==> src/rtl/ca_rule_recovery_if.sv <==
// Bus between a CA snapshot source and the rule-recovery observer.
//   master: drives ce (sample strobe), clear (sync restart), state_in (snapshot);
//           receives rule, known, complete, conflict, pairs.
//   slave : the observer side; direction of every signal is reversed.
interface ca_rule_recovery_if #(
  parameter int unsigned Width      = 16,
  parameter int unsigned CountWidth = 16
);
  logic                  ce;
  logic                  clear;
  logic [Width-1:0]      state_in;
  logic [7:0]            rule;
  logic [7:0]            known;
  logic                  complete;
  logic                  conflict;
  logic [CountWidth-1:0] pairs;

  modport master (
    output ce, clear, state_in,
    input  rule, known, complete, conflict, pairs
  );

  modport slave (
    input  ce, clear, state_in,
    output rule, known, complete, conflict, pairs
  );
endinterface

==> src/rtl/ca_rule_recovery.sv <==
// Elementary cellular-automaton rule recovery.
// Watches successive snapshots of a cyclic binary CA and rebuilds the 8-bit
// rule from neighbourhood -> next-bit observations.
// Ports:
//   clk  : clock, rising edge
//   rst  : asynchronous reset, active low
//   bus  : ca_rule_recovery_if.slave
//          ce/clear/state_in in; rule/known/complete/conflict/pairs out
// Width and CountWidth must match the parameters of the connected interface.
module ca_rule_recovery #(
  parameter int unsigned Width      = 16,
  parameter int unsigned CountWidth = 16
) (
  input logic               clk,
  input logic               rst,
  ca_rule_recovery_if.slave bus
);

  typedef enum logic [2:0] {
    S_EMPTY,
    S_PRIMED,
    S_LEARN,
    S_DONE,
    S_ERROR
  } state_t;

  state_t                state_q, state_d;
  logic [Width-1:0]      prev_q, prev_d;
  logic [7:0]            rule_q, rule_d;
  logic [7:0]            known_q, known_d;
  logic                  complete_q, complete_d;
  logic                  conflict_q, conflict_d;
  logic [CountWidth-1:0] pairs_q, pairs_d;

  // Cyclic neighbours of prev: lft[i] = prev[i+1], rgt[i] = prev[i-1].
  logic [Width-1:0] lft, rgt;
  assign lft = {prev_q[0], prev_q[Width-1:1]};
  assign rgt = {prev_q[Width-2:0], prev_q[Width-1]};

  // Per-cell one-hot neighbourhood decode, OR-accumulated along the cells so
  // every index stays a constant and no wide loop index is needed.
  logic [Width:0][7:0] acc1, acc0;
  assign acc1[0] = '0;
  assign acc0[0] = '0;

  for (genvar g = 0; g < Width; g++) begin : g_cell
    logic [2:0] nb;
    logic [7:0] hot;
    assign nb  = {lft[g], prev_q[g], rgt[g]};
    assign hot = 8'(1) << nb;
    assign acc1[g+1] = acc1[g] | (bus.state_in[g] ? hot : '0);
    assign acc0[g+1] = acc0[g] | (bus.state_in[g] ? '0 : hot);
  end

  logic [7:0] one, zero, obs;
  logic [7:0] merged_known, merged_rule;
  logic       bad;

  assign one  = acc1[Width];
  assign zero = acc0[Width];
  assign obs  = one | zero;

  // A neighbourhood seen with both values, or disagreeing with an already
  // known bit, is inconsistent. Where observed, the new value is one[k].
  assign bad          = (|(one & zero)) | (|(known_q & obs & (one ^ rule_q)));
  assign merged_known = known_q | obs;
  assign merged_rule  = (rule_q & ~obs) | one;

  always_comb begin
    state_d    = state_q;
    prev_d     = prev_q;
    rule_d     = rule_q;
    known_d    = known_q;
    complete_d = complete_q;
    conflict_d = conflict_q;
    pairs_d    = pairs_q;

    if (bus.clear) begin
      state_d    = S_EMPTY;
      prev_d     = '0;
      rule_d     = '0;
      known_d    = '0;
      complete_d = 1'b0;
      conflict_d = 1'b0;
      pairs_d    = '0;
    end else if (bus.ce) begin
      unique case (state_q)
        S_EMPTY: begin
          prev_d  = bus.state_in;
          state_d = S_PRIMED;
        end
        S_PRIMED, S_LEARN, S_DONE: begin
          pairs_d = (pairs_q == '1) ? pairs_q : pairs_q + 1'b1;
          if (bad) begin
            state_d    = S_ERROR;
            conflict_d = 1'b1;
            complete_d = 1'b0;
          end else begin
            prev_d     = bus.state_in;
            rule_d     = merged_rule;
            known_d    = merged_known;
            complete_d = (merged_known == '1);
            state_d    = (merged_known == '1) ? S_DONE : S_LEARN;
          end
        end
        S_ERROR: ;
        default: state_d = S_ERROR;
      endcase
    end
  end

  always_ff @(posedge clk or negedge rst) begin
    if (!rst) begin
      state_q    <= S_EMPTY;
      prev_q     <= '0;
      rule_q     <= '0;
      known_q    <= '0;
      complete_q <= 1'b0;
      conflict_q <= 1'b0;
      pairs_q    <= '0;
    end else begin
      state_q    <= state_d;
      prev_q     <= prev_d;
      rule_q     <= rule_d;
      known_q    <= known_d;
      complete_q <= complete_d;
      conflict_q <= conflict_d;
      pairs_q    <= pairs_d;
    end
  end

  assign bus.rule     = rule_q;
  assign bus.known    = known_q;
  assign bus.complete = complete_q;
  assign bus.conflict = conflict_q;
  assign bus.pairs    = pairs_q;

endmodule

==> src/flat_wrapper.sv <==
// flat-port wrapper written by rule: the top's interface ports become plain ports
module ca_rule_recovery_flat 
#(
  parameter int unsigned Width      = 16,
  parameter int unsigned CountWidth = 16
)
  (clk, rst, bus_ce, bus_clear, bus_state_in, bus_rule, bus_known, bus_complete, bus_conflict, bus_pairs);
  ca_rule_recovery_if #(.Width(Width), .CountWidth(CountWidth)) bus_i ();
  input logic clk;
  input logic rst;
  input wire logic [$bits(bus_i.ce)-1:0] bus_ce;
  input wire logic [$bits(bus_i.clear)-1:0] bus_clear;
  input wire logic [$bits(bus_i.state_in)-1:0] bus_state_in;
  output wire logic [$bits(bus_i.rule)-1:0] bus_rule;
  output wire logic [$bits(bus_i.known)-1:0] bus_known;
  output wire logic [$bits(bus_i.complete)-1:0] bus_complete;
  output wire logic [$bits(bus_i.conflict)-1:0] bus_conflict;
  output wire logic [$bits(bus_i.pairs)-1:0] bus_pairs;
  assign bus_i.ce = bus_ce;
  assign bus_i.clear = bus_clear;
  assign bus_i.state_in = bus_state_in;
  assign bus_rule = bus_i.rule;
  assign bus_known = bus_i.known;
  assign bus_complete = bus_i.complete;
  assign bus_conflict = bus_i.conflict;
  assign bus_pairs = bus_i.pairs;
  ca_rule_recovery #(.Width(Width), .CountWidth(CountWidth)) u_core (.clk(clk), .rst(rst), .bus(bus_i));
endmodule
==> config.mk <==
export PLATFORM = asap7
export DESIGN_NAME = ca_rule_recovery_flat
export DESIGN_NICKNAME = d
export VERILOG_FILES = /design/src/rtl/ca_rule_recovery_if.sv /design/src/rtl/ca_rule_recovery.sv /design/src/flat_wrapper.sv
export SDC_FILE = /design/constraint.sdc
export NUM_CORES = 1
export LEC_CHECK = 0
export BUFFER_PORTS_ARGS = -buffer_cell BUFx2_ASAP7_75t_R
export CAP_MARGIN = 0
export CORE_UTILIZATION = 43
export CORNER = BC
export DETAILED_ROUTE_END_ITERATION = 16
export GPL_ROUTABILITY_DRIVEN = 0
export PLACE_DENSITY = 0.68
export SYNTH_ARGS = -nofsm -noshare
export SYNTH_HDL_FRONTEND = slang
export SYNTH_SLANG_ARGS = --single-unit
==> constraint.sdc <==
# times in ps, capacitances in fF
create_clock -name clk -period 360 [get_ports clk]
set_clock_uncertainty 20 [all_clocks]
set_input_delay 0 -clock clk [delete_from_list [all_inputs] [get_ports clk]]
set_output_delay 0 -clock clk [all_outputs]
set_load 3 [all_outputs]
# --- Yosys cells after proc, flatten, opt, wreduce, memory -nomap -nowiden ---
# Cells that the tools add are included.
classes:
  addsub: 1
  n_eq_ne: 10
  shifts: 16
  muxes: 61
  bitwise_logic: 40
  reduce_logical: 14
op_table:
  columns: ["op", "count"]
  rows:
  - ["$mux W8", 40]
  - ["$or A8 B8 Y8", 33]
  - ["$shl A1 B3 Y8 const A", 16]
  - ["$mux W16", 7]
  - ["$and A8 B8 Y8", 4]
  - ["$pmux W16 S2", 1]
  - ["$add A16 B1 Y16 const B", 1]
  - ["$eq A16 B16 Y1 const B", 1]
  - ["$reduce_or A8 Y1", 2]
  - ["$reduce_and A3 Y1", 4]
  - ["$mux W1", 9]
  - ["$mux W3", 3]
  - ["$pmux W3 S3", 1]
  - ["$eq A8 B8 Y1 const B", 1]
  - ["$not A8 Y8", 1]
  - ["$xor A8 B8 Y8", 1]
  - ["$eq A3 B2 Y1 const B", 2]
  - ["$ne A2 B2 Y1 const B", 3]
  - ["$reduce_bool A2 Y1", 3]
  - ["$reduce_and A2 Y1", 2]
  - ["$eq A3 B1 Y1 const B", 1]
  - ["$eq A3 B3 Y1 const B", 1]
  - ["$logic_not A3 Y1", 1]
  - ["$ne A3 B3 Y1 const B", 1]
  - ["other kinds (3)", 3]
word_totals:
  regBits: 53
  in_bits: 20
  elab_cells: 149

# --- Longest topological paths before layout ---
# Gate-level depths: netlist of run 1.
depth:
  depth_word: 26
  mapped_depth: 13

# --- Worst setup path after synthesis of run 1 ---
# Ideal clock, no wire load.
synth_path:
  path_kind: "reg-to-reg"
  start: "register u_core.prev_q[12]"
  end: "register u_core.known_q[1], in the netlist u_core.bus.known[1]"
  arrival_time_ps: 330.3
  setup_slack_ps: -5.7
  path_stages_with_launch: 13
  path_buffers: 3
  synth_period_minus_slack_ps: 365.7
  cell_sequence: "DFFASRHQNx1 BUFx3 BUFx2 AO33x2 AOI21x1 AND5x1 AOI22x1 OR4x1 OR5x1 OR5x1 BUFx2 AO21x1 AOI21x1"
synth_via:
  elab_chain_len: 14
synth_rtl:
  columns: ["item", "line_no", "source"]
  rows:
  - ["from (decl)", "ca_rule_recovery.sv:28", "logic [Width-1:0] prev_q, prev_d;"]
  - ["from (signal assigned)", "ca_rule_recovery.sv:123", "prev_q <= prev_d;"]
  - ["$shl A1 B3 Y8", "ca_rule_recovery.sv:50", "assign hot = 8'(1) << nb;"]
  - ["$mux W8 (on tied branches)", "ca_rule_recovery.sv:51, ca_rule_recovery.sv:52", null]
  - ["$or A8 B8 Y8 (on tied branches) (5 in a row)", "ca_rule_recovery.sv:51, ca_rule_recovery.sv:52", null]
  - ["$or A8 B8 Y8", "ca_rule_recovery.sv:61", "assign obs = one | zero;"]
  - ["$and A8 B8 Y8 (2 in a row)", "ca_rule_recovery.sv:65", "assign bad = (|(one & zero)) | (|(known_q & obs & (one ^ rule_q)));"]
  - ["$reduce_or A8 Y1", "ca_rule_recovery.sv:65", null]
  - ["$or A1 B1 Y1", "ca_rule_recovery.sv:65", null]
  - ["$ne A2 B2 Y1 (no source line)", null, null]
  - ["$reduce_and A3 Y1 (no source line)", null, null]
  - ["to (signal assigned)", "ca_rule_recovery.sv:125", "known_q <= known_d;"]
  - ["to (decl)", "ca_rule_recovery.sv:30", "logic [7:0] known_q, known_d;"]
# Several ways; a longest one is shown, not always the timed one. The select of a mux whose other input is x is not followed.
# A chain may end at the register's enable or synchronous reset.

# --- Worst setup path in the final report of run 1 ---
layout_path:
  start: "register u_core.prev_q[15]"
  end: "register u_core.prev_q[6]"
layout_via:
  elab_chain_len: 24
layout_rtl:
  columns: ["item", "line_no"]
  rows:
  - ["$shl A1 B3 Y8", "ca_rule_recovery.sv:50"]
  - ["$mux W8 (on tied branches)", "ca_rule_recovery.sv:51, ca_rule_recovery.sv:52"]
  - ["$or A8 B8 Y8 (on tied branches) (15 in a row)", "ca_rule_recovery.sv:51, ca_rule_recovery.sv:52"]
  - ["$or A8 B8 Y8", "ca_rule_recovery.sv:61"]
  - ["$and A8 B8 Y8 (2 in a row)", "ca_rule_recovery.sv:65"]
  - ["$reduce_or A8 Y1", "ca_rule_recovery.sv:65"]
  - ["$or A1 B1 Y1 *", "ca_rule_recovery.sv:65"]
  - ["$ne A3 B3 Y1 (no source line) *", null]
  - ["$reduce_and A3 Y1 (no source line) *", null]
# Every way passes the cells marked *; elsewhere a longest branch is shown, timed or not.

==> summary.json, run 1 <==
{
  "ctsRootBufferMaster": {"value": "BUFx4"},
  "remaining_drc_errors": {"value": 0},
  "timing.setup.critical_path_class": {"value": "reg2reg"},
  "p_leak": {"value": 71.00, "unit": "nW"},
  "period_share": {"value": 102.2, "unit": "%"},
  "pin_count_of_the_biggest_net_entering_global_routing": {"value": 54},
  "final_core_density": {"value": 55.58, "unit": "%"},
  "first_iter_violations": {"value": 290},
  "cts.htree.levels": {"value": 2},
  "ff2ff_path_depth": {"value": 11},
  "power": {"value": 677.0, "unit": "µW"},
  "layout.cells.non_filler": {"value": 1056},
  "multi_input_gate_area_in_the_final_layout": {"value": 55.10, "unit": "µm²"},
  "cts_num_sinks": {"value": 53},
  "setup.worst_path.end": {"value": "u_core.prev_q[6]$_DFFE_PN0P_"},
  "worstPathBufferInverterCount": {"value": 1},
  "fin_area": {"value": 106.6, "unit": "µm²"},
  "synth_seq_area_share": {"value": 23.93, "unit": "%"},
  "postSynth.topFlopCell": {"value": "DFFASRHQNx1"},
  "post_synth_inst_count": {"value": 713},
  "grt_first_pass_wirelength": {"value": 4353, "unit": "µm"},
  "start_util": {"value": 43.76, "unit": "%"},
  "timing.critical_path.slowest_cell_delay": {"value": 50, "unit": "ps"},
  "groute.usage.overall": {"value": 13.26, "unit": "%"},
  "ys_async_sr_fraction": {"value": 100.0, "unit": "%"},
  "accumulated_negative_setup_slack": {"value": -186.9, "unit": "ps"},
  "ys_ff_latch": {"value": 53},
  "floorplan.die_area": {"value": 255.1, "unit": "µm²"},
  "ant_nets": {"value": 0},
  "timing.critical_path.mode_cell": {"value": "NAND2x1"},
  "r2r_end": {"value": "u_core.prev_q[6]$_DFFE_PN0P_"},
  "number_of_global_route_vias_before_repair": {"value": 7952},
  "regArea": {"value": 20.09, "unit": "µm²"},
  "insertedDiodeCount": {"value": 0},
  "crit_path_cell_trace": {"value": "BUFx6f -> NAND2x1 -> OA33x2 -> NAND2x1 -> OR4x1 -> AND3x1 -> OA21x2 -> OR5x1 -> OR4x2 -> AO31x2 -> AO32x1"},
  "final-hold-violation-count": {"value": 0},
  "setup.reg_to_reg.worst_slack": {"value": -8, "unit": "ps"},
  "num_io_pins": {"value": 54},
  "worstReg2RegStart": {"value": "u_core.prev_q[15]$_DFFE_PN0P_"},
  "postPlaceCellArea": {"value": 96.52, "unit": "µm²"},
  "critical_path_required": {"value": 382, "unit": "ps"},
  "arrival": {"value": 390, "unit": "ps"},
  "final.hold.worst_slack": {"value": 1.420, "unit": "ps"},
  "clk_transition_reported_paths": {"value": 23, "unit": "ps"},
  "layout-drive-gt1-share": {"value": 41.19, "unit": "%"},
  "failed_checks": {"value": "setup timing"},
  "vdd_drop_max": {"value": 0.002257, "unit": "V"},
  "port_buffers": {"value": 53},
  "status": {"value": "finished, violations left"},
  "overflow": {"value": 0},
  "fmax": {"value": 2718, "unit": "MHz"},
  "dp.cells": {"value": 942},
  "viasPerCell": {"value": 8.566},
  "end_kind": {"value": "register"},
  "placeableCoreArea": {"value": 191.8, "unit": "µm²"},
  "tritoncts.num_buffers": {"value": 5},
  "setup_repair_after_global_routing_missed_its_margin": {"value": "yes"},
  "totalWireLength": {"value": 2889, "unit": "µm"},
  "num_vias": {"value": 9046},
  "post-dp-hpwl": {"value": 2014, "unit": "µm"},
  "path_delay_family": {"value": "simple AND/OR/NAND/NOR gates"},
  "startpoint_types": {"value": "register"},
  "nets": {"value": 973},
  "drv_slew": {"value": 0},
  "finalSetupViolCount": {"value": 33},
  "maxCapViolCount": {"value": 0},
  "transition_at_the_pin_with_the_smallest_max_transition_slack": {"value": 188.3, "unit": "ps"},
  "relative_max_transition_margin": {"value": 41.16, "unit": "%"},
  "rows": {"value": 51},
  "power.density_cell_area": {"value": 6349, "unit": "nW/µm²"},
  "timing.critical_path.depth": {"value": 11},
  "syn2layout_area_growth": {"value": 27.01, "unit": "%"},
  "hold_class": {"value": "in2reg"},
  "post_synth_num_cell_types": {"value": 42},
  "floorplan.die.width": {"value": 15.97, "unit": "µm"},
  "drt_pass1_iterations": {"value": 4},
  "synth-warning-count": {"value": 1},
  "die_h": {"value": 15.97, "unit": "µm"},
  "cts-root-to-sink-buffers": {"value": 2},
  "num-fill-cells": {"value": 1033},
  "avgRoutedWirePerCell": {"value": 2.736, "unit": "µm"},
  "post-place-ws": {"value": -3.940, "unit": "ps"},
  "critPathMaxFanout": {"value": 23},
  "cts_tree": {"value": "built"},
  "latest_clock_arrival_within_the_worst_skew_pair": {"value": 48, "unit": "ps"},
  "critical_path.slowest_cell": {"value": "DFFASRHQNx1"},
  "post_synthesis_cell_area": {"value": 83.95, "unit": "µm²"},
  "launching_element_of_the_worst_setup_path": {"value": "u_core.prev_q[15]$_DFFE_PN0P_"},
  "layout_min_cycle_time": {"value": 367.9, "unit": "ps"},
  "layout.cells.most_common": {"value": "BUFx2"},
  "setup_slack": {"value": -7.939, "unit": "ps"},
  "commonest_cells_after_routing_fill_and_taps_aside": {"value": "BUFx2, BUFx3, INVx1"},
  "postSynthAreaPerCell": {"value": 0.1177, "unit": "µm²"}
}
==> cell families (layout without fill, tap and decap cells) <==
group	after synthesis	in the layout	synth area share [%]
flops	53	53	23.93
compound gates	162	163	24.54
buf+inv	147	334	11.29
other cells	1	53	0.05210
simple gates	347	348	39.61
xor+xnor	3	3	0.5731
==> report_power, final <==
part           switching [mW]  internal [mW]  leakage (nW)
Clock                  0.0805         0.0403         0.609
Sequential            0.00784          0.140          5.40
Combinational           0.222          0.186          65.0
Total                   0.310          0.367          71.0
==> area by class of cell <==
| cell class | instances | area share (%) |
|---|---|---|
| clock inverter | 3 | 0.2735 |
| clock buffer | 5 | 0.4786 |
| multi-input combinational | 514 | 51.67 |
| inverter | 75 | 3.159 |
| sequential | 53 | 18.84 |
| tap | 102 | 2.790 |
| tie | 53 | 2.174 |
| timing repair buffer | 251 | 20.61 |
==> timing repair <==
action,CTS,global route
setup buffers,26,2
endpoints found under the setup margin,25,34
cloned,4,0
hold buffers,74,0
gates resized for setup,19,5
hold endpoints to repair,89,0
pin swaps,19,13
==> state kept, by name, summed over array words and instances (netlist names) <==
name,count
u_core.bus.pairs,16
u_core.prev_q,16
u_core.bus.known,8
u_core.bus.rule,8
u_core.state_q,3
u_core.bus.complete,1
u_core.bus.conflict,1
==> cell usage after synthesis, types with 2 or more instances <==
cell	count	area [µm²]
AND2x2	46	4.024
AND3x1	36	3.149
AND4x1	48	4.899
AND5x1	8	0.9331
AO21x1	23	2.012
AO221x1	5	0.7290
AO22x1	10	1.312
AO31x2	2	0.4666
AO32x1	28	3.266
AO33x2	12	1.750
AOI211x1	9	1.575
AOI21x1	9	1.050
AOI22x1	5	0.7290
BUFx2	45	3.281
BUFx3	19	1.662
BUFx4f	2	0.2333
BUFx6f	5	0.7290
DFFASRHQNx1	53	20.09
INVx1	73	3.193
INVx2	2	0.1166
NAND2x1	51	4.461
NAND2x2	2	0.2916
NAND3x1	2	0.3208
NOR2x1	17	1.487
NOR3x1	4	0.6415
OA211x2	8	0.9331
OA21x2	6	0.6124
OA33x2	25	3.645
OAI21x1	17	1.983
OR2x2	11	0.9623
OR3x1	42	3.674
OR4x1	67	6.838
OR5x1	10	1.166
XNOR2x2	3	0.4811
==> worst reg2reg max path, delay by kind of cell (launching register included) <==
family / cells / stage delay (ps)
compound gates: 4 / 103
buf+inv: 1 / 23
simple gates: 6 / 169
flops: 1 / 50
==> per-layer routing <==
| metal | GRT usage (%) | routed length [µm] |
|---|---|---|
| M3 | 26.71 | 1334 |
| M5 | 2.684 | 136 |
| M7 | 0 | 0 |
| M2 | 29.87 | 853 |
| M4 | 5.217 | 560 |
| M6 | 0 | 3 |
==> worst min-delay path by stage <==
stage | start | to | slack [ps] | cells after the start
after CTS | bus_state_in[1] | u_core.prev_q[1]$_DFFE_PN0P_ | 0.08 | 5
final | bus_state_in[1] | u_core.prev_q[1]$_DFFE_PN0P_ | 1 | 5
after floorplan | rst | u_core.bus.complete$_DFFE_PN0P_ | -37 | 0
after detailed placement | bus_state_in[8] | u_core.prev_q[8]$_DFFE_PN0P_ | 6 | 2
after global routing | bus_state_in[1] | u_core.prev_q[1]$_DFFE_PN0P_ | 2 | 5
after global placement | bus_ce | u_core.state_q[1]$_DFFE_PN0P_ | 6 | 3
Note: power is estimated with default switching activity, not from simulation.
==> run 2: changes to the inputs <==
Settings changed: PLACE_DENSITY 0.68 to unset, PLACE_DENSITY_LB_ADDON set to 0.2.
==> run 2 against run 1 <==
Effect of this change: the flow still finishes with violations (setup timing); total power grew 4.3%; clock power grew 12%; critical path type unchanged; utilization grew 0.78 points; setup slack got worse by 0.89 ps; global-route usage grew 0.41 points; clock-buffer cell count is 1 higher; cell area grew 1.4%.
==> summary.json, run 2 (synthesized netlist as in run 1, its figures left out) <==
{
  "power.density_cell_area": {"value": 6532, "unit": "nW/µm²"},
  "die_h": {"value": 15.97, "unit": "µm"},
  "vdd_drop_max": {"value": 0.002452, "unit": "V"},
  "maxCapViolCount": {"value": 0},
  "rows": {"value": 51},
  "post-place-ws": {"value": -7.342, "unit": "ps"},
  "startpoint_types": {"value": "register"},
  "p_leak": {"value": 72.18, "unit": "nW"},
  "layout.cells.most_common": {"value": "BUFx2"},
  "power_switching": {"value": 313.2, "unit": "µW"},
  "start_util": {"value": 43.76, "unit": "%"},
  "syn2layout_area_growth": {"value": 28.78, "unit": "%"},
  "number_of_global_route_vias_before_repair": {"value": 8282},
  "end_kind": {"value": "register"},
  "relative_max_transition_margin": {"value": 36.81, "unit": "%"},
  "setup.reg_to_reg.worst_slack": {"value": -9, "unit": "ps"},
  "arrival": {"value": 391, "unit": "ps"},
  "cts-root-to-sink-buffers": {"value": 2},
  "timing.setup.critical_path_class": {"value": "reg2reg"},
  "totalWireLength": {"value": 3021, "unit": "µm"},
  "critPathMaxFanout": {"value": 8},
  "status": {"value": "finished, violations left"},
  "num_io_pins": {"value": 54},
  "r2r_end": {"value": "u_core.prev_q[3]$_DFFE_PN0P_"},
  "overflow": {"value": 0},
  "groute.usage.overall": {"value": 13.67, "unit": "%"},
  "cts.htree.levels": {"value": 2},
  "final_core_density": {"value": 56.35, "unit": "%"},
  "cts_tree": {"value": "built"},
  "ant_nets": {"value": 0},
  "drt_pass1_iterations": {"value": 6},
  "final-hold-violation-count": {"value": 0},
  "ctsRootBufferMaster": {"value": "BUFx4"},
  "combPwrFrac": {"value": 59.7, "unit": "%"},
  "grt_first_pass_wirelength": {"value": 4475, "unit": "µm"},
  "clk_transition_reported_paths": {"value": 25, "unit": "ps"},
  "accumulated_negative_setup_slack": {"value": -141.3, "unit": "ps"},
  "finalSetupViolCount": {"value": 29},
  "first_iter_violations": {"value": 333},
  "num-fill-cells": {"value": 1015},
  "critical_path_required": {"value": 382, "unit": "ps"},
  "share_seq_of_total_power": {"value": 21.1, "unit": "%"},
  "drv_slew": {"value": 0},
  "clockPowerShare": {"value": 19.2, "unit": "%"},
  "regArea": {"value": 20.09, "unit": "µm²"},
  "floorplan.die.width": {"value": 15.97, "unit": "µm"},
  "setup_slack": {"value": -8.830, "unit": "ps"},
  "tritoncts.num_buffers": {"value": 5},
  "ff2ff_path_depth": {"value": 11},
  "remaining_drc_errors": {"value": 0},
  "p_int": {"value": 392.9, "unit": "µW"},
  "placeableCoreArea": {"value": 191.8, "unit": "µm²"},
  "multi_input_gate_area_in_the_final_layout": {"value": 55.26, "unit": "µm²"},
  "fmax": {"value": 2711, "unit": "MHz"},
  "latest_clock_arrival_within_the_worst_skew_pair": {"value": 47, "unit": "ps"},
  "nets": {"value": 988},
  "insertedDiodeCount": {"value": 0},
  "commonest_cells_after_routing_fill_and_taps_aside": {"value": "BUFx2, BUFx3, OR4x1"},
  "failed_checks": {"value": "setup timing"},
  "floorplan.die_area": {"value": 255.1, "unit": "µm²"},
  "layout-drive-gt1-share": {"value": 42.41, "unit": "%"},
  "post-dp-hpwl": {"value": 2156, "unit": "µm"},
  "period_share": {"value": 102.5, "unit": "%"},
  "transition_at_the_pin_with_the_smallest_max_transition_slack": {"value": 202.2, "unit": "ps"},
  "layout_min_cycle_time": {"value": 368.8, "unit": "ps"},
  "worstReg2RegStart": {"value": "u_core.prev_q[0]$_DFFE_PN0P_"},
  "setup_repair_after_global_routing_missed_its_margin": {"value": "yes"},
  "avgRoutedWirePerCell": {"value": 2.821, "unit": "µm"},
  "num_vias": {"value": 9254},
  "power.switching_fraction": {"value": 44.35, "unit": "%"},
  "viasPerCell": {"value": 8.641},
  "pin_count_of_the_biggest_net_entering_global_routing": {"value": 54},
  "port_buffers": {"value": 53},
  "hold_class": {"value": "in2async"},
  "cts_num_sinks": {"value": 53},
  "power": {"value": 706.2, "unit": "µW"}
}
==> run 2: power by group through the flow <==
stage	Combinational [mW]	Clock [mW]	Sequential, mW
6_report	0.422	0.135	0.149
5_1_grt	0.429	0.142	0.149
4_1_cts	0.404	0.136	0.149
3_5_place_dp	0.365	0	0.153
3_3_place_gp	0.365	0	0.153
2_1_floorplan	0.267	0	0.153
==> run 2: critical path, cell delays in order (launching register included) <==
cell and delay [ps]:
DFFASRHQNx1 56, BUFx3 26, NAND2x1 17, OA33x2 23
OA211x2 20, AND4x2 31, NAND2x1 13, AND2x2 18
OR5x1 34, OR4x2 45, AO31x2 27, AO32x1 27
==> run 2: layer usage <==
metal	vias to the layer above	track usage, %	wire length [µm]
M1	3199	-	-
M2	4815	29.27	909
M5	13	3.736	143
M7	-	0	0
M4	175	5.716	516
M6	0	0	12
M3	1052	27.82	1439
==> run 2: repair_timing <==
item	4_1_cts	5_1_grt
setup buffers	23	5
endpoints found under the setup margin	26	38
resized for setup	27	8
pin swaps	22	21
hold buffers	72	0
endpoints found under the hold margin	90	0
gates cloned	4	0
==> run 2: layout make-up <==
cell class,count,area share (%)
tap,102,2.751
timing repair buffer,266,21.36
multi-input combinational,514,51.11
inverter,75,3.169
clock inverter,2,0.1888
clock buffer,6,0.6878
sequential,53,18.58
tie,53,2.144
==> run 2: through the flow <==
step | instances | area, µm² | hold slack [ps]
floorplan | 765 | 86.42 | -36.90
global placement | 959 | 97.54 | 4.696
detailed placement | 959 | 97.54 | 5.340
CTS | 1066 | 107.2 | 0.03079
global route | 1071 | 108.1 | 0.2367
finish | 1071 | 108.1 | 1.324
==> run 2: worst max-delay path by stage <==
stage                                  startpoint  slack [ps]                       endpoint
finish               u_core.prev_q[0]$_DFFE_PN0P_          -9   u_core.prev_q[3]$_DFFE_PN0P_
detailed placement   u_core.prev_q[7]$_DFFE_PN0P_          -7  u_core.prev_q[12]$_DFFE_PN0P_
global route        u_core.prev_q[10]$_DFFE_PN0P_         -12   u_core.prev_q[9]$_DFFE_PN0P_
floorplan            u_core.prev_q[1]$_DFFE_PN0P_         0.6  u_core.prev_q[15]$_DFFE_PN0P_
CTS                  u_core.prev_q[8]$_DFFE_PN0P_          -2  u_core.prev_q[10]$_DFFE_PN0P_
global placement     u_core.prev_q[7]$_DFFE_PN0P_          -5  u_core.prev_q[14]$_DFFE_PN0P_
==> run 3: changes to the inputs <==
Settings changed: CORE_UTILIZATION 43 to 30.
==> run 3 against run 2 <==
Effect of this change: the run ends with hold timing, setup timing unresolved; non-clock buffer count grew 13; combinational power increased by 2%; clock-buffer cell count fell by 1; total power down 0.95%; first-iteration DRC count is 15% lower; flip-flop and latch count unchanged; worst hold slack lost 4.0 ps; clock power decreased by 10%; register-to-register slack got worse by 4 ps; global-route usage is 2.8 points lower; critical path type unchanged; largest cell class unchanged.
==> summary.json, run 3 (synthesized netlist as in run 1, its figures left out) <==
{
  "status": {"value": "finished, violations left"},
  "failed_checks": {"value": "hold timing, setup timing"},
  "post-dp-hpwl": {"value": 2395, "unit": "µm"},
  "fmax": {"value": 2680, "unit": "MHz"},
  "layout.cells.non_filler": {"value": 1104},
  "startpoint_types": {"value": "register"},
  "worstPathBufferInverterCount": {"value": 1},
  "power.density_cell_area": {"value": 6377, "unit": "nW/µm²"},
  "cts_num_sinks": {"value": 53},
  "remaining_drc_errors": {"value": 0},
  "cts.htree.levels": {"value": 2},
  "timing.critical_path.mode_cell": {"value": "AO21x1"},
  "multi_input_gate_area_in_the_final_layout": {"value": 54.85, "unit": "µm²"},
  "first_iter_violations": {"value": 283},
  "vdd_drop_max": {"value": 0.002623, "unit": "V"},
  "arrival": {"value": 386, "unit": "ps"},
  "power": {"value": 699.5, "unit": "µW"},
  "finalSetupViolCount": {"value": 32},
  "layout-drive-gt1-share": {"value": 42.67, "unit": "%"},
  "num_io_pins": {"value": 54},
  "cts_tree": {"value": "built"},
  "avgRoutedWirePerCell": {"value": 2.891, "unit": "µm"},
  "p_leak": {"value": 73.76, "unit": "nW"},
  "clockPowerShare": {"value": 17.3, "unit": "%"},
  "floorplan.die_area": {"value": 350.7, "unit": "µm²"},
  "wl_m2": {"value": 1107, "unit": "µm"},
  "combPwrFrac": {"value": 61.5, "unit": "%"},
  "drv_slew": {"value": 0},
  "critPathMaxFanout": {"value": 9},
  "grt_first_pass_wirelength": {"value": 4675, "unit": "µm"},
  "final-hold-violation-count": {"value": 3},
  "commonest_cells_after_routing_fill_and_taps_aside": {"value": "BUFx2, BUFx3, INVx1"},
  "port_buffers": {"value": 53},
  "regArea": {"value": 20.09, "unit": "µm²"},
  "floorplan.die.width": {"value": 18.73, "unit": "µm"},
  "maxCapViolCount": {"value": 0},
  "timing.critical_path.slowest_cell_delay": {"value": 51, "unit": "ps"},
  "setup.reg_to_reg.worst_slack": {"value": -13, "unit": "ps"},
  "accumulated_negative_setup_slack": {"value": -304.7, "unit": "ps"},
  "wl_m4": {"value": 494, "unit": "µm"},
  "nets": {"value": 1001},
  "viasPerCell": {"value": 8.235},
  "share_seq_of_total_power": {"value": 21.2, "unit": "%"},
  "pin_count_of_the_biggest_net_entering_global_routing": {"value": 54},
  "setup_slack": {"value": -13.15, "unit": "ps"},
  "transition_at_the_pin_with_the_smallest_max_transition_slack": {"value": 203.5, "unit": "ps"},
  "hold_class": {"value": "in2async"},
  "post-place-ws": {"value": -9.815, "unit": "ps"},
  "critical_path_required": {"value": 373, "unit": "ps"},
  "p_int": {"value": 382.7, "unit": "µW"},
  "dp.cells": {"value": 1007},
  "ff2ff_path_depth": {"value": 11},
  "latest_clock_arrival_within_the_worst_skew_pair": {"value": 48, "unit": "ps"},
  "cts-root-to-sink-buffers": {"value": 2},
  "end_kind": {"value": "register"},
  "path_delay_family": {"value": "simple AND/OR/NAND/NOR gates"},
  "final.hold.worst_slack": {"value": -2.683, "unit": "ps"},
  "power_switching": {"value": 316.7, "unit": "µW"},
  "num-fill-cells": {"value": 1478},
  "die_h": {"value": 18.73, "unit": "µm"},
  "drt_pass1_iterations": {"value": 4},
  "placeableCoreArea": {"value": 274.8, "unit": "µm²"},
  "worstReg2RegStart": {"value": "u_core.prev_q[8]$_DFFE_PN0P_"},
  "num_vias": {"value": 9091},
  "m3RoutedLength": {"value": 1469, "unit": "µm"},
  "syn2layout_area_growth": {"value": 30.65, "unit": "%"},
  "number_of_global_route_vias_before_repair": {"value": 8099},
  "ctsRootBufferMaster": {"value": "BUFx4"},
  "insertedDiodeCount": {"value": 0},
  "power.switching_fraction": {"value": 45.28, "unit": "%"},
  "timing.setup.critical_path_class": {"value": "reg2reg"},
  "totalWireLength": {"value": 3192, "unit": "µm"},
  "groute.usage.overall": {"value": 10.82, "unit": "%"},
  "layout_min_cycle_time": {"value": 373.2, "unit": "ps"},
  "critical_path.slowest_cell": {"value": "DFFASRHQNx1"},
  "r2r_end": {"value": "u_core.prev_q[3]$_DFFE_PN0P_"},
  "layout.cells.most_common": {"value": "BUFx2"},
  "ant_nets": {"value": 0},
  "crit_path_cell_trace": {"value": "BUFx6f -> NOR2x1 -> AO33x2 -> AO21x1 -> OR4x1 -> AND2x2 -> AO21x1 -> OR5x1 -> OR4x2 -> NAND2x2 -> AO32x1"},
  "overflow": {"value": 0},
  "setup_repair_after_global_routing_missed_its_margin": {"value": "yes"},
  "period_share": {"value": 103.7, "unit": "%"},
  "rows": {"value": 61},
  "start_util": {"value": 30.55, "unit": "%"},
  "clk_transition_reported_paths": {"value": 27, "unit": "ps"},
  "relative_max_transition_margin": {"value": 36.39, "unit": "%"},
  "tritoncts.num_buffers": {"value": 5}
}
==> run 3: cell count changes in the layout (fill, tap and decap cells not counted), moves of 2 or more <==
| cell | delta |
|---|---|
| BUFx2 | -2 |
| INVx1 | +2 |
| BUFx6f | +8 |
| BUFx4f | -2 |
| BUFx3 | +8 |
| AND2x2 | +2 |
| AND2x4 | -2 |
==> run 3: metrics by stage <==
step | util (%) | hold slack (ps) | instance area [µm²]
2_1_floorplan | - | -36.90 | 86.42
3_3_place_gp | 36.91 | 6.099 | 101.4
3_5_place_dp | 36.91 | 6.396 | 101.4
4_1_cts | 39.82 | 0.3611 | 109.4
5_1_grt | 39.91 | 1.780 | 109.7
6_report | 39.91 | -2.683 | 109.7
==> run 3: routing by layer <==
layer / up-vias / share of wire (%) / GRT usage [%]
M7: - / 0 / 0
M6: 0 / 0 / 0
M5: 0 / 3.8 / 2.736
M4: 119 / 15 / 4.695
M3: 881 / 46 / 21.32
M2: 4866 / 35 / 24.18
M1: 3225 / - / -
==> run 3: power groups by stage <==
stage	clock (mW)	combinational [mW]	sequential [mW]
floorplan	0	0.267	0.153
global placement	0	0.397	0.152
detailed placement	0	0.393	0.152
CTS	0.124	0.423	0.148
global route	0.130	0.441	0.149
finish	0.121	0.430	0.148
==> run 3: worst max-delay path by stage <==
stage	from	end	slack (ps)	depth (start not counted)
after global placement	u_core.prev_q[7]$_DFFE_PN0P_	u_core.prev_q[13]$_DFFE_PN0P_	-10	10
after floorplan	u_core.prev_q[1]$_DFFE_PN0P_	u_core.prev_q[15]$_DFFE_PN0P_	0.6	11
after detailed placement	u_core.prev_q[8]$_DFFE_PN0P_	u_core.prev_q[13]$_DFFE_PN0P_	-10	10
after CTS	u_core.prev_q[8]$_DFFE_PN0P_	u_core.prev_q[3]$_DFFE_PN0P_	-8	12
after global routing	u_core.prev_q[8]$_DFFE_PN0P_	u_core.prev_q[3]$_DFFE_PN0P_	-19	12
final	u_core.prev_q[8]$_DFFE_PN0P_	u_core.prev_q[3]$_DFFE_PN0P_	-13	11
==> run 3: cell type report <==
class	count	share of cell area [%]
Multi-Input combinational cell	514	50.01
Timing Repair Buffer	279	22.50
Sequential cell	53	18.32
Tap cell	122	3.243
Inverter	75	3.084
Tie cell	53	2.114
Clock buffer	5	0.4652
Clock inverter	3	0.2659
==> run 3: worst min-delay path: stages <==
cell	delay, ps
BUFx2	10
BUFx2	11
BUFx2	11
BUFx2	12
BUFx2	56
==> run 3: repair_timing <==
item,CTS,global route
pin swaps,11,2
cloned,3,0
endpoints found under the hold margin,90,0
endpoints found under the setup margin,32,33
hold buffers,71,0
resized for setup,9,6
setup buffers,14,1
